$ cat config.mk
export PLATFORM = ihp-sg13g2
export DESIGN_NAME = seg_rx
export DESIGN_NICKNAME = d
export VERILOG_FILES = /design/src/rtl/seg_pkg.sv /design/src/rtl/seg_fifo.sv /design/src/rtl/seg_rx.sv
export SDC_FILE = /design/constraint.sdc
export NUM_CORES = 1
export LEC_CHECK = 0
export ABC_AREA = 0
export BUFFER_PORTS_ARGS = -buffer_cell sg13g2_buf_1
export CAP_MARGIN = 15
export CORE_MARGIN = 20
export CORE_UTILIZATION = 36
export DETAILED_ROUTE_END_ITERATION = 6
export SYNTH_ARGS = -nofsm -noshare
export SYNTH_HDL_FRONTEND = slang
export SYNTH_SLANG_ARGS = --single-unit
$ cat constraint.sdc
create_clock -name clk -period 2.2 [get_ports clk]
set_input_delay 0.33 -clock clk [delete_from_list [all_inputs] [get_ports clk]]
set_output_delay 0.33 -clock clk [all_outputs]
set_load 0.005 [all_outputs]
$ cat src/rtl/seg_pkg.sv
// Shared seven-segment definitions for the segment encoder and seg_rx.
// Patterns are active-high, bit0=a ... bit6=g.
package seg_pkg;

    localparam logic [6:0] SEG_0     = 7'h3f;
    localparam logic [6:0] SEG_1     = 7'h06;
    localparam logic [6:0] SEG_2     = 7'h5b;
    localparam logic [6:0] SEG_3     = 7'h4f;
    localparam logic [6:0] SEG_4     = 7'h66;
    localparam logic [6:0] SEG_5     = 7'h6d;
    localparam logic [6:0] SEG_6     = 7'h7d;
    localparam logic [6:0] SEG_7     = 7'h07;
    localparam logic [6:0] SEG_8     = 7'h7f;
    localparam logic [6:0] SEG_9     = 7'h6f;
    localparam logic [6:0] SEG_H     = 7'h76;
    localparam logic [6:0] SEG_E     = 7'h79;
    localparam logic [6:0] SEG_L     = 7'h38;
    localparam logic [6:0] SEG_U     = 7'h3e;
    localparam logic [6:0] SEG_A     = 7'h77;
    localparam logic [6:0] SEG_BLANK = 7'h00;

    localparam logic [3:0] CODE_BLANK = 4'hf;

    // Returns {err, code}; letters O and B alias to 0 and 8 on purpose.
    function automatic logic [4:0] seg_decode(input logic [6:0] pattern);
        logic [4:0] res;
        res = 5'b1_0000;
        case (pattern)
            SEG_0:     res = {1'b0, 4'd0};
            SEG_1:     res = {1'b0, 4'd1};
            SEG_2:     res = {1'b0, 4'd2};
            SEG_3:     res = {1'b0, 4'd3};
            SEG_4:     res = {1'b0, 4'd4};
            SEG_5:     res = {1'b0, 4'd5};
            SEG_6:     res = {1'b0, 4'd6};
            SEG_7:     res = {1'b0, 4'd7};
            SEG_8:     res = {1'b0, 4'd8};
            SEG_9:     res = {1'b0, 4'd9};
            SEG_H:     res = {1'b0, 4'd10};
            SEG_E:     res = {1'b0, 4'd11};
            SEG_L:     res = {1'b0, 4'd12};
            SEG_U:     res = {1'b0, 4'd13};
            SEG_A:     res = {1'b0, 4'd14};
            SEG_BLANK: res = {1'b0, CODE_BLANK};
            default:   res = 5'b1_0000;
        endcase
        return res;
    endfunction

endpackage

$ cat src/rtl/seg_fifo.sv
// Synchronous first-word-fall-through FIFO; dout is the head entry whenever !empty.
module seg_fifo #(
    parameter int WIDTH = 5,
    parameter int DEPTH = 4
) (
    input  logic                     clk,
    input  logic                     rst,
    input  logic                     push,
    input  logic [WIDTH-1:0]         din,
    input  logic                     pop,
    output logic [WIDTH-1:0]         dout,
    output logic                     empty,
    output logic                     full,
    output logic [$clog2(DEPTH):0]   level
);

    localparam int AW = $clog2(DEPTH);

    logic [WIDTH-1:0] mem [DEPTH];
    logic [AW-1:0]    wr_ptr;
    logic [AW-1:0]    rd_ptr;
    logic [AW:0]      count;
    logic             do_push;
    logic             do_pop;

    assign empty   = (count == '0);
    assign full    = (count == (AW+1)'(DEPTH));
    assign do_pop  = pop && !empty;
    // A full FIFO still accepts a push when the head leaves on the same edge.
    assign do_push = push && (!full || do_pop);
    assign dout    = mem[rd_ptr];
    assign level   = count;

    always_ff @(posedge clk) begin
        if (rst) begin
            wr_ptr <= '0;
            rd_ptr <= '0;
            count  <= '0;
        end else begin
            if (do_push) wr_ptr <= wr_ptr + 1'b1;
            if (do_pop)  rd_ptr <= rd_ptr + 1'b1;
            case ({do_push, do_pop})
                2'b10:   count <= count + 1'b1;
                2'b01:   count <= count - 1'b1;
                default: count <= count;
            endcase
        end
    end

    always_ff @(posedge clk) begin
        if (do_push) mem[wr_ptr] <= din;
    end

endmodule

$ cat src/rtl/seg_rx.sv
// Seven-segment bus receiver: synchronise, wait for a stable pattern, decode it
// and queue symbol changes into a FWFT FIFO with a sticky overflow flag.
module seg_rx
    import seg_pkg::*;
#(
    parameter int STABLE_CYCLES = 4,
    parameter int FIFO_DEPTH    = 4,
    parameter int SKIP_BLANK    = 1
) (
    input  logic                          clk,
    input  logic                          rst,
    input  logic [6:0]                    HEX_IN,
    output logic [3:0]                    code_o,
    output logic                          err_o,
    output logic                          valid_o,
    input  logic                          ready_i,
    output logic [$clog2(FIFO_DEPTH):0]   level_o,
    output logic                          overflow_o
);

    localparam logic [7:0] RUN_MAX = 8'(STABLE_CYCLES);
    localparam logic [7:0] RUN_ACC = 8'(STABLE_CYCLES - 1);

    logic [6:0] s1;
    logic [6:0] s2;
    logic [6:0] pat;
    logic [6:0] last_pat;
    logic       have_last;
    logic [7:0] run_cnt;
    logic       accept;
    logic       changed;
    logic       push;
    logic       pop;
    logic [4:0] dec;
    logic [4:0] head;
    logic       empty;
    logic       full;

    assign pat     = ~s2;
    assign accept  = (s1 == s2) && (run_cnt == RUN_ACC);
    assign dec     = seg_decode(pat);
    assign changed = !have_last || (pat != last_pat);
    // A blank still becomes last_pat so a repeated symbol around it is queued again.
    assign push    = accept && changed && !((SKIP_BLANK != 0) && (pat == SEG_BLANK));
    assign pop     = valid_o && ready_i;

    always_ff @(posedge clk) begin
        if (rst) begin
            s1         <= 7'h7f;
            s2         <= 7'h7f;
            run_cnt    <= '0;
            have_last  <= 1'b0;
            last_pat   <= '0;
            overflow_o <= 1'b0;
        end else begin
            s1 <= HEX_IN;
            s2 <= s1;
            if (s1 != s2)
                run_cnt <= '0;
            else if (run_cnt != RUN_MAX)
                run_cnt <= run_cnt + 1'b1;
            if (accept && changed) begin
                last_pat  <= pat;
                have_last <= 1'b1;
            end
            if (push && full && !pop)
                overflow_o <= 1'b1;
        end
    end

    seg_fifo #(
        .WIDTH (5),
        .DEPTH (FIFO_DEPTH)
    ) u_fifo (
        .clk   (clk),
        .rst   (rst),
        .push  (push),
        .din   (dec),
        .pop   (pop),
        .dout  (head),
        .empty (empty),
        .full  (full),
        .level (level_o)
    );

    assign valid_o = !empty;
    assign code_o  = valid_o ? head[3:0] : 4'd0;
    assign err_o   = valid_o ? head[4]   : 1'b0;

endmodule

==> impl_summary.txt, run 1 <==
----------------------------------------------------
[Run status]
  Outcome ... complete, but fails checks
  Violations in the final reports ... max-fanout violations

[Layout]
  Leading cell types in the layout, fill and taps excluded ... dfrbpq_1, tiehi, buf_1, nor2_1, or2_1
  Final cell area excluding filler cells ... 0.00656 mm²
  Layout net count ... 407
  Number of inserted diodes ... 0
  Synth-to-layout area growth ... 16.6%
  Utilization after layout ... 0.434
  Fraction of layout instances using a drive strength above 1 ... 0.0526

[Power and ir drop]
  Power density over the cells ... 370 mW/mm²
  Worst IR Drop VDD ... 5230 µV
  Power Total ... 2.42 mW
  Leakage ... 562 nW

[Global route]
  Maximum number of pins on one net before global-route repair ... 17
  Total congestion overflow after global routing ... 0
  Initial antenna violation count ... 0
  Global-route wire length before repair ... 14000 µm
  Global-route total usage across every layer ... 0.0463
  Via count of the first global-routing pass ... 2353

[Clocking]
  Count of cells resized by post-cts repair ... 0
  Post-CTS clock slew at the launch and capture registers of the worst setup and hold paths ... 30 ps
  TritonCTS clock tree ... done
  Clock sink total ... 60
  Number of buffers between clock root and the deepest sink ... 2
  Post-CTS setup repair buffer count ... 0
  Maximum level of the CTS H-tree ... 4
  Hold buffer count at CTS ... 0
  Total clock buffers created by CTS ... 17
  CTS Root Cell ... buf_4
  Skew-Pair Late Insertion Delay ... 330 ps

[Synthesis]
  FF+latch count, synth ... 60
  Average cell area after synthesis ... 18.6 µm²
  Cell count after synthesis ... 302
  Count of distinct cell types in the synthesized netlist ... 31
  Area share of xor/xnor cells in the synthesized design ... 0.0671
  Portion of netlist area occupied by mux cells ... 0.102
  Compound-cell area share of the yosys netlist ... 0.0506
  Dominant combinational cell family by area after synthesis ... simple AND/OR/NAND/NOR gates
  Yosys Warn Count ... 1
  Sequential element share of the synthesized area ... 0.523
  Summed instance area of the synthesized netlist ... 0.00562 mm²
  Simple logic cell fraction of the synthesized area ... 0.218

[Timing]
  Number of hold-slack violations in the final timing report ... 0
  Number of max-fanout violations in the final report ... 1
  Slew Viols, Final ... 0
  Setup total negative slack ... 0 ps
  Fmax achieved ... 534 MHz
  Fraction of the cycle the final worst path needs ... 0.850
  Skew final ... 4.52 ps
  Slew margin rel. ... 0.773
  Setup violation total in the final timing report ... 0
  Worst Tran Pin Value ... 569 ps
  Clock period minus worst slack ... 1870 ps
  RSZ-0062 raised after global routing ... no

[Drt]
  Routed via count divided by cell count ... 5.51
  Sum of routed wire length over all layers ... 8380 µm
  Metal4 WL ... 93 µm
  Pre-Repair DR Iteration Count ... 4
  Mean routed wirelength per cell ... 21.0 µm
  DRC violations left ... 0
  Routed Metal2 length ... 4490 µm
  Routed length on Metal3 ... 3800 µm
  Antenna viol nets, final ... 0
  Initial DRC count ... 98
  Via count ... 2197

[Place]
  Port-buffer cells ... 19
  Dpl cell area ... 0.00614 mm²
  Weighted congestion at the end of routability-driven global placement ... 0.486
  Half-perimeter wire length of the detailed placement result ... 6280 µm

[Worst setup path]
  Worst-path fanout max ... 7
  Crit. End Element ... flop
  Worst r2r src ... s2[5]$_SDFF_PP1_
  Terminus of the critical flop-to-flop path ... u_fifo.mem[1][2]$_DFFE_PP_
  Critical Path Start Type ... flop
  FF-to-FF setup slack ... 330 ps
  Worst reg2reg path depth ... 6
  Data arrival at the endpoint of the critical path ... 2090 ps
  Critical path startpoint ... s2[5]$_SDFF_PP1_
  CP endpoint ... u_fifo.mem[1][2]$_DFFE_PP_
  CP Data Required Time ... 2410 ps
  Start-to-end type of the worst setup path ... reg2reg

[Min path]
  Depth of the worst hold-timing path ... 2
  Worst min-delay path class ... in2reg

[Floorplan]
  Row count ... 32
  Tap cell instance count ... 0
  Initial core utilization ... 0.373
  IO Count ... 20
  Core Footprint ... 0.0151 mm²
  Floorplan die height ... 165 µm
  DIE AREA ... 0.0272 mm²
  Die extent in x ... 165 µm

[Run]
  Max-cap violations ... 0

----------------------------------------------------
per-layer routing:
metal	up-vias	GRT usage	share of wire
Metal5	-	0	0
Metal4	0	0	0.011
Metal3	18	0.0743	0.45
Metal2	966	0.116	0.54
Metal1	1213	-	-
power breakdown:
group          switching (mW)  internal (mW)
clock                   0.321          0.553
combinational          0.0509         0.0278
sequential            0.00658           1.46
Yosys cell counts, drive strengths merged:
cell type | count | area [µm²]
nand3b | 1 | 12.7
nand2 | 17 | 123
and3 | 7 | 88.9
a22oi | 2 | 21.7
nor3 | 5 | 45.4
buf | 18 | 163
a21o | 2 | 25.4
xor2 | 18 | 261
and4 | 1 | 14.5
nand4 | 8 | 87.1
mux4 | 5 | 191
o21ai | 14 | 127
tiehi | 1 | 7.26
nand3 | 12 | 109
mux2 | 21 | 381
dfrbpq | 60 | 2940
and2 | 5 | 45.4
inv | 10 | 54.4
xnor2 | 8 | 116
a21oi | 9 | 81.6
a221oi | 2 | 29.0
nor2b | 11 | 99.8
nand2b | 3 | 27.2
nor4 | 8 | 131
nor2 | 28 | 203
or3 | 1 | 12.7
or2 | 25 | 227
critical path, stage by stage (launching register included):
cell and delay, ps:
dfrbpq_1 230, xor2_1 130, nor3_1 200, nand4_1 340, or2_1 270, nor4_2 350, mux2_1 240
layout make-up:
cell class / instances / area (µm²)
clock buffer: 17 / 392
clock inverter: 4 / 21.8
fill: 919 / 8540
inverter: 10 / 54.4
multi-input combinational: 213 / 2460
sequential: 60 / 2940
tie: 60 / 435
timing repair buffer: 35 / 254
per-stage QoR:
step / worst slack (ps) / hold WS, ps / std cells
6_report: 329 / 157 / 399
5_1_grt: 162 / 133 / 399
4_1_cts: 317 / 143 / 399
3_5_place_dp: 340 / 285 / 378
3_3_place_gp: 338 / 273 / 378
2_1_floorplan: 607 / 269 / 361
state kept, by name, summed over array words and instances, names as in the netlist, named ones only:
| register | count |
|---|---|
| last_pat | 7 |
| u_fifo.level | 3 |
| have_last | 1 |
| run_cnt | 8 |
| s1 | 7 |
| u_fifo.rd_ptr | 2 |
| overflow_o | 1 |
| u_fifo.mem | 20 |
| s2 | 7 |
| u_fifo.wr_ptr | 2 |
worst min path at each step:
stage,start,end,slack (ps)
5_1_grt,HEX_IN[1],s1[1]$_SDFF_PP1_,130
2_1_floorplan,overflow_o$_SDFFE_PP0P_,overflow_o$_SDFFE_PP0P_,270
4_1_cts,HEX_IN[1],s1[1]$_SDFF_PP1_,140
3_3_place_gp,overflow_o$_SDFFE_PP0P_,overflow_o$_SDFFE_PP0P_,270
6_report,HEX_IN[1],s1[1]$_SDFF_PP1_,160
3_5_place_dp,overflow_o$_SDFFE_PP0P_,overflow_o$_SDFFE_PP0P_,280
kinds of logic (layout without fill, tap and decap cells):
logic type / count (synthesis) / count (layout)
flip-flops: 60 / 60
AO/OA/AOI/OAI: 29 / 29
AND/OR/NAND/NOR: 132 / 132
buffers and inverters: 28 / 66
multiplexers: 26 / 26
XOR/XNOR: 26 / 26
other: 1 / 60
No activity file was read; power rests on OpenSTA's default activity.
==> run 2: changes to the inputs <==
CORE_UTILIZATION = 60   (was 36)
PLACE_DENSITY = 0.82   (was unset)
SETUP_SLACK_MARGIN = 0.02   (was unset)
==> run 2 against run 1 <==
- the flow still finishes with violations (max-fanout violations)
- wire length shrank 2.6%
- first-iteration DRC count grew 43%
- via count shrank 0.23%
- maximum frequency shrank 2.7%
- critical endpoint is now u_fifo.mem[1][3]$_DFFE_PP_
==> impl_summary.txt, run 2 (synthesis gave the netlist of run 1 again) <==
----------------------------------------------------
[Timing]
  Number of max-fanout violations in the final report ... 1
  Setup violation total in the final timing report ... 0
  Slew Viols, Final ... 0
  Skew final ... 3.97 ps
  Fmax achieved ... 520 MHz
  RSZ-0062 raised after global routing ... no
  Worst Tran Pin Value ... 512 ps
  Clock period minus worst slack ... 1920 ps
  Slew margin rel. ... 0.796
  Setup total negative slack ... 0 ps
  Fraction of the cycle the final worst path needs ... 0.874
  Number of hold-slack violations in the final timing report ... 0

[Place]
  Half-perimeter wire length of the detailed placement result ... 6210 µm
  Weighted congestion at the end of routability-driven global placement ... 0.490
  Port-buffer cells ... 19

[Drt]
  Pre-Repair DR Iteration Count ... 4
  Routed via count divided by cell count ... 5.49
  DRC violations left ... 0
  Via count ... 2192
  Antenna viol nets, final ... 0
  Mean routed wirelength per cell ... 20.4 µm
  Initial DRC count ... 140
  Sum of routed wire length over all layers ... 8160 µm

[Clocking]
  Number of buffers between clock root and the deepest sink ... 2
  Skew-Pair Late Insertion Delay ... 330 ps
  Total clock buffers created by CTS ... 17
  Clock sink total ... 60
  Count of cells resized by post-cts repair ... 0
  Maximum level of the CTS H-tree ... 4
  Post-CTS setup repair buffer count ... 0
  TritonCTS clock tree ... done
  CTS Root Cell ... buf_4
  Hold buffer count at CTS ... 0
  Post-CTS clock slew at the launch and capture registers of the worst setup and hold paths ... 30 ps

[Floorplan]
  Die extent in x ... 137 µm
  IO Count ... 20
  Row count ... 24
  DIE AREA ... 0.0187 mm²
  Floorplan die height ... 137 µm
  Core Footprint ... 0.00875 mm²
  Initial core utilization ... 0.643
  Tap cell instance count ... 0

[Layout]
  Fill cell total of the finished layout ... 370
  Top flop regs ... u_fifo.mem (20), run_cnt (8)
  Leading cell types in the layout, fill and taps excluded ... dfrbpq_1, tiehi, buf_1, nor2_1, or2_1
  Max reg flops ... 20
  Number of inserted diodes ... 0
  Utilization after layout ... 0.749
  Top reg by flops ... u_fifo.mem
  Fraction of layout instances using a drive strength above 1 ... 0.0526
  Layout net count ... 407
  Synth-to-layout area growth ... 16.6%

[Worst setup path]
  Data arrival at the endpoint of the critical path ... 2140 ps
  Worst reg2reg path depth ... 6
  Crit. End Element ... flop
  Start-to-end type of the worst setup path ... reg2reg
  Critical Path Start Type ... flop
  FF-to-FF setup slack ... 280 ps
  Worst r2r src ... s2[5]$_SDFF_PP1_
  CP Data Required Time ... 2410 ps
  Worst-path fanout max ... 7
  Critical path startpoint ... s2[5]$_SDFF_PP1_
  Terminus of the critical flop-to-flop path ... u_fifo.mem[1][3]$_DFFE_PP_

[Global route]
  Global-route wire length before repair ... 13600 µm
  Global-route total usage across every layer ... 0.0645
  Maximum number of pins on one net before global-route repair ... 17
  Total congestion overflow after global routing ... 0
  Initial antenna violation count ... 0
  Via count of the first global-routing pass ... 2263

[Power and ir drop]
  Power density over the cells ... 367 mW/mm²
  Worst IR Drop VDD ... 5340 µV
  Leakage ... 175 nW
  Power Total ... 2.41 mW

[Run]
  Max-cap violations ... 0

[Min path]
  Worst min-delay path class ... in2reg
  Hold wc startpoint ... HEX_IN[6]
  Depth of the worst hold-timing path ... 2
  Hold EP ... s1[6]$_SDFF_PP1_

[Run status]
  Violations in the final reports ... max-fanout violations
  Outcome ... complete, but fails checks

----------------------------------------------------
run 2: cell counts in the layout (fill, tap and decap cells not counted):
No cell type changed its count.
run 2: per-stage QoR:
step	hold WS [ps]	setup slack [ps]	area, µm²	std cells
floorplan	269	607	6050	361
global placement	279	378	6140	378
detailed placement	277	315	6140	378
CTS	146	297	6560	399
global route	128	149	6560	399
finish	158	276	6560	399
run 2: report_power, final:
group / total (mW) / internal [mW] / switching, mW
combinational: 0.0799 / 0.0278 / 0.0520
clock: 0.857 / 0.552 / 0.305
sequential: 1.47 / 1.47 / 0.00659
run 2: final cells by class:
type	instances	area, µm²	area share
tie	60	435	0.0664
inverter	10	54.4	0.00830
clock inverter	4	21.8	0.00332
clock buffer	17	392	0.0598
sequential	60	2940	0.448
multi-input combinational	213	2460	0.375
timing repair buffer	35	254	0.0387
run 2: worst max path at each step:
stage,endpoint,slack (ps)
3_3_place_gp,u_fifo.mem[1][3]$_DFFE_PP_,380
6_report,u_fifo.mem[1][3]$_DFFE_PP_,280
5_1_grt,u_fifo.mem[1][3]$_DFFE_PP_,150
3_5_place_dp,u_fifo.mem[1][2]$_DFFE_PP_,310
2_1_floorplan,u_fifo.mem[0][0]$_DFFE_PP_,610
4_1_cts,u_fifo.mem[1][2]$_DFFE_PP_,300
run 2: layer usage:
layer | vias up | wire length, µm | track usage
Metal1 | 1213 | - | -
Metal2 | 929 | 4630 | 0.179
Metal3 | 50 | 3240 | 0.0906
Metal4 | 0 | 283 | 0
Metal5 | - | 0 | 0
run 2: worst max-delay path: stages (launching register included):
cell and delay [ps]:
dfrbpq_1 220, xor2_1 130, nor3_1 200, nand4_1 360, or2_1 270, nor4_2 360
mux2_1 250
==> run 3: changes to the inputs <==
SYNTH_HIERARCHICAL = 1   (was unset)
==> run 3 against run 2 <==
- the run still ends with max-fanout violations unresolved
- sequential share of layout area shrank 0.39 points
- via count increased by 1.4%
- first-iteration DRC count fell by 7.1%
- clock-buffer cell count unchanged
- core utilization is 2.7 points lower
- sequential cell count unchanged
==> impl_summary.txt, run 3 <==
----------------------------------------------------
[Timing]
  RSZ-0062 raised after global routing ... no
  Number of hold-slack violations in the final timing report ... 0
  Setup violation total in the final timing report ... 0
  Setup total negative slack ... 0 ps
  Skew final ... 2.96 ps
  Slew margin rel. ... 0.873
  Clock period minus worst slack ... 1920 ps
  Slew Viols, Final ... 0
  Worst Tran Pin Value ... 319 ps
  Fmax achieved ... 521 MHz
  Fraction of the cycle the final worst path needs ... 0.872
  Number of max-fanout violations in the final report ... 1

[Run status]
  Violations in the final reports ... max-fanout violations
  Outcome ... complete, but fails checks

[Clocking]
  Number of buffers between clock root and the deepest sink ... 2
  CTS Root Cell ... buf_4
  Post-CTS setup repair buffer count ... 0
  Count of cells resized by post-cts repair ... 0
  Skew-Pair Late Insertion Delay ... 330 ps
  Clock sink total ... 60
  Post-CTS clock slew at the launch and capture registers of the worst setup and hold paths ... 30 ps
  TritonCTS clock tree ... done
  Hold buffer count at CTS ... 0
  Total clock buffers created by CTS ... 17
  Maximum level of the CTS H-tree ... 4

[Global route]
  Maximum number of pins on one net before global-route repair ... 17
  Via count of the first global-routing pass ... 2273
  Global-route wire length before repair ... 13600 µm
  Global-route total usage across every layer ... 0.0637
  Total congestion overflow after global routing ... 0
  Initial antenna violation count ... 0

[Layout]
  Fraction of layout instances using a drive strength above 1 ... 0.0568
  Synth-to-layout area growth ... 16.6%
  Fill cell total of the finished layout ... 417
  Top flop regs ... u_fifo/mem (20), run_cnt (8)
  Max reg flops ... 20
  FF+latch area ... 0.00294 mm²
  Number of inserted diodes ... 0
  Leading cell types in the layout, fill and taps excluded ... dfrbpq_1, tiehi, buf_1, nor2_1, mux2_1
  Layout net count ... 413
  Number of cells in the finished layout apart from fillers ... 405
  Footprint of the multi-input gates ... 0.00248 mm²
  Top reg by flops ... u_fifo/mem

[Drt]
  Sum of routed wire length over all layers ... 8210 µm
  Via count ... 2222
  Routed Metal2 length ... 4870 µm
  Metal4 WL ... 236 µm
  Routed length on Metal3 ... 3100 µm
  Pre-Repair DR Iteration Count ... 4
  Mean routed wirelength per cell ... 20.3 µm
  Routed via count divided by cell count ... 5.49
  Antenna viol nets, final ... 0
  DRC violations left ... 0
  Top routing layer in use ... Metal4
  Initial DRC count ... 130

[Floorplan]
  Initial core utilization ... 0.619
  IO Count ... 20
  Row count ... 25
  Tap cell instance count ... 0
  Floorplan die height ... 137 µm
  Core Footprint ... 0.00916 mm²
  DIE AREA ... 0.0188 mm²
  Die extent in x ... 137 µm

[Synthesis]
  Simple logic cell fraction of the synthesized area ... 0.217
  Proportion of netlist area held by the largest area contributor ... 0.518
  Average cell area after synthesis ... 18.7 µm²
  Most frequent cells after synthesis ... dfrbpq_1, nor2_1, mux2_1, xnor2_1, nor2b_1
  Count of distinct cell types in the synthesized netlist ... 30
  Cell count after synthesis ... 304
  Leading cell type by number of instances after synthesis ... dfrbpq_1
  Ranking of synthesized cells by area ... dfrbpq_1, mux2_1, xnor2_1, mux4_1, nor2_1
  Compound-cell area share of the yosys netlist ... 0.0409
  FF+latch count, synth ... 60
  Cell type contributing the most total cell area after synthesis ... dfrbpq_1
  Dominant register cell in the synthesized netlist ... dfrbpq_1
  Portion of netlist area occupied by mux cells ... 0.110
  Sequential element share of the synthesized area ... 0.518
  Yosys Warn Count ... 4
  Summed instance area of the synthesized netlist ... 0.00567 mm²
  Area share of xor/xnor cells in the synthesized design ... 0.0691
  Dominant combinational cell family by area after synthesis ... simple AND/OR/NAND/NOR gates

[Worst setup path]
  Critical path cell sequence ... xnor2_1 > nand3_1 > or4_1 > a21oi_2 > and2_1 > inv_1 > a21o_2 > nor3_2 > mux2_1
  Worst reg2reg path depth ... 9
  FF-to-FF setup slack ... 280 ps
  Crit path buffers/inverters ... 1
  CP endpoint ... u_fifo/mem[2][1]$_DFFE_PP_
  CP max stage cell ... or4_1
  Data arrival at the endpoint of the critical path ... 2130 ps
  CP Data Required Time ... 2410 ps
  Start-to-end type of the worst setup path ... reg2reg
  Worst r2r src ... s2[6]$_SDFF_PP1_
  Path length in cells of the critical path ... 9
  Critical path startpoint ... s2[6]$_SDFF_PP1_
  Cell family with most CP delay ... simple AND/OR/NAND/NOR gates
  Terminus of the critical flop-to-flop path ... u_fifo/mem[2][1]$_DFFE_PP_
  Critical Path Start Type ... flop
  Crit. End Element ... flop
  Worst-path fanout max ... 8
  Delay contributed by the slowest stage of the critical path ... 290 ps

[Run]
  Max-cap violations ... 0

[Power and ir drop]
  Switching part of the total ... 0.150
  Sequential group share of total power ... 0.612
  Clock Power Share ... 0.355
  Power density over the cells ... 363 mW/mm²
  Power Internal ... 2.04 mW
  Leakage ... 194 nW
  Net load switching power ... 0.360 mW
  Combinational power share ... 0.033
  Worst IR Drop VDD ... 4110 µV

[Place]
  Port-buffer cells ... 19
  Weighted congestion at the end of routability-driven global placement ... 0.482
  Number of cells after detailed placement ... 384
  Half-perimeter wire length of the detailed placement result ... 6460 µm

[Min path]
  Worst min-delay path class ... in2reg

----------------------------------------------------
-- run 3: cell count changes after synthesis, sizes merged, moves of 7 or more --
cell   before  now
xnor2       8   21
xor2       18    6
nor3        5   15
nor2b      11   19
and3        7    0
or2        25   18
-- run 3: kinds of logic after synthesis --
group,after synthesis
DFF,60
other,2
buffers and inverters,28
and+or+nand+nor,135
AOI/OAI and AO/OA,23
xor gates and xnor gates,27
muxes,29
-- run 3: worst min-delay path by stage --
stage | cells past startpoint | from | slack [ps] | to
after floorplan | 2 | have_last$_SDFFE_PP0P_ | 270 | have_last$_SDFFE_PP0P_
after global placement | 2 | have_last$_SDFFE_PP0P_ | 290 | have_last$_SDFFE_PP0P_
after detailed placement | 2 | have_last$_SDFFE_PP0P_ | 300 | have_last$_SDFFE_PP0P_
after CTS | 2 | HEX_IN[3] | 160 | s1[3]$_SDFF_PP1_
after global routing | 2 | HEX_IN[1] | 140 | s1[1]$_SDFF_PP1_
final | 2 | HEX_IN[6] | 160 | s1[6]$_SDFF_PP1_
-- run 3: per-layer routing --
| layer | vias up | global-route usage |
|---|---|---|
| Metal1 | 1227 | - |
| Metal2 | 949 | 0.181 |
| Metal3 | 46 | 0.0865 |
| Metal4 | 0 | 0 |
| Metal5 | - | 0 |
-- run 3: area by class of cell --
type / count / area share
Tie cell: 60 / 0.0658
Clock inverter: 4 / 0.00329
Sequential cell: 60 / 0.444
Inverter: 11 / 0.00905
Multi-Input combinational cell: 214 / 0.375
Clock buffer: 17 / 0.0592
Timing Repair Buffer: 39 / 0.0433
-- run 3: power groups by stage --
| stage | registers (mW) | clock network [mW] | logic (mW) |
|---|---|---|---|
| after global routing | 1.47 | 0.918 | 0.0893 |
| final | 1.47 | 0.853 | 0.0793 |
| after floorplan | 1.48 | 0 | 0.0598 |
| after CTS | 1.47 | 0.869 | 0.0774 |
| after global placement | 1.49 | 0 | 0.0750 |
| after detailed placement | 1.49 | 0 | 0.0769 |
-- run 3: metrics by stage --
| step | total power, mW | hold WS [ps] | util | instance area [µm²] | worst slack, ps |
|---|---|---|---|---|---|
| 2_1_floorplan | 1.54 | 273 | - | 6090 | 468 |
| 3_3_place_gp | 1.56 | 293 | 0.677 | 6200 | 319 |
| 3_5_place_dp | 1.56 | 297 | 0.677 | 6200 | 287 |
| 4_1_cts | 2.42 | 158 | 0.722 | 6620 | 283 |
| 5_1_grt | 2.48 | 136 | 0.722 | 6620 | 106 |
| 6_report | 2.40 | 165 | 0.722 | 6620 | 282 |
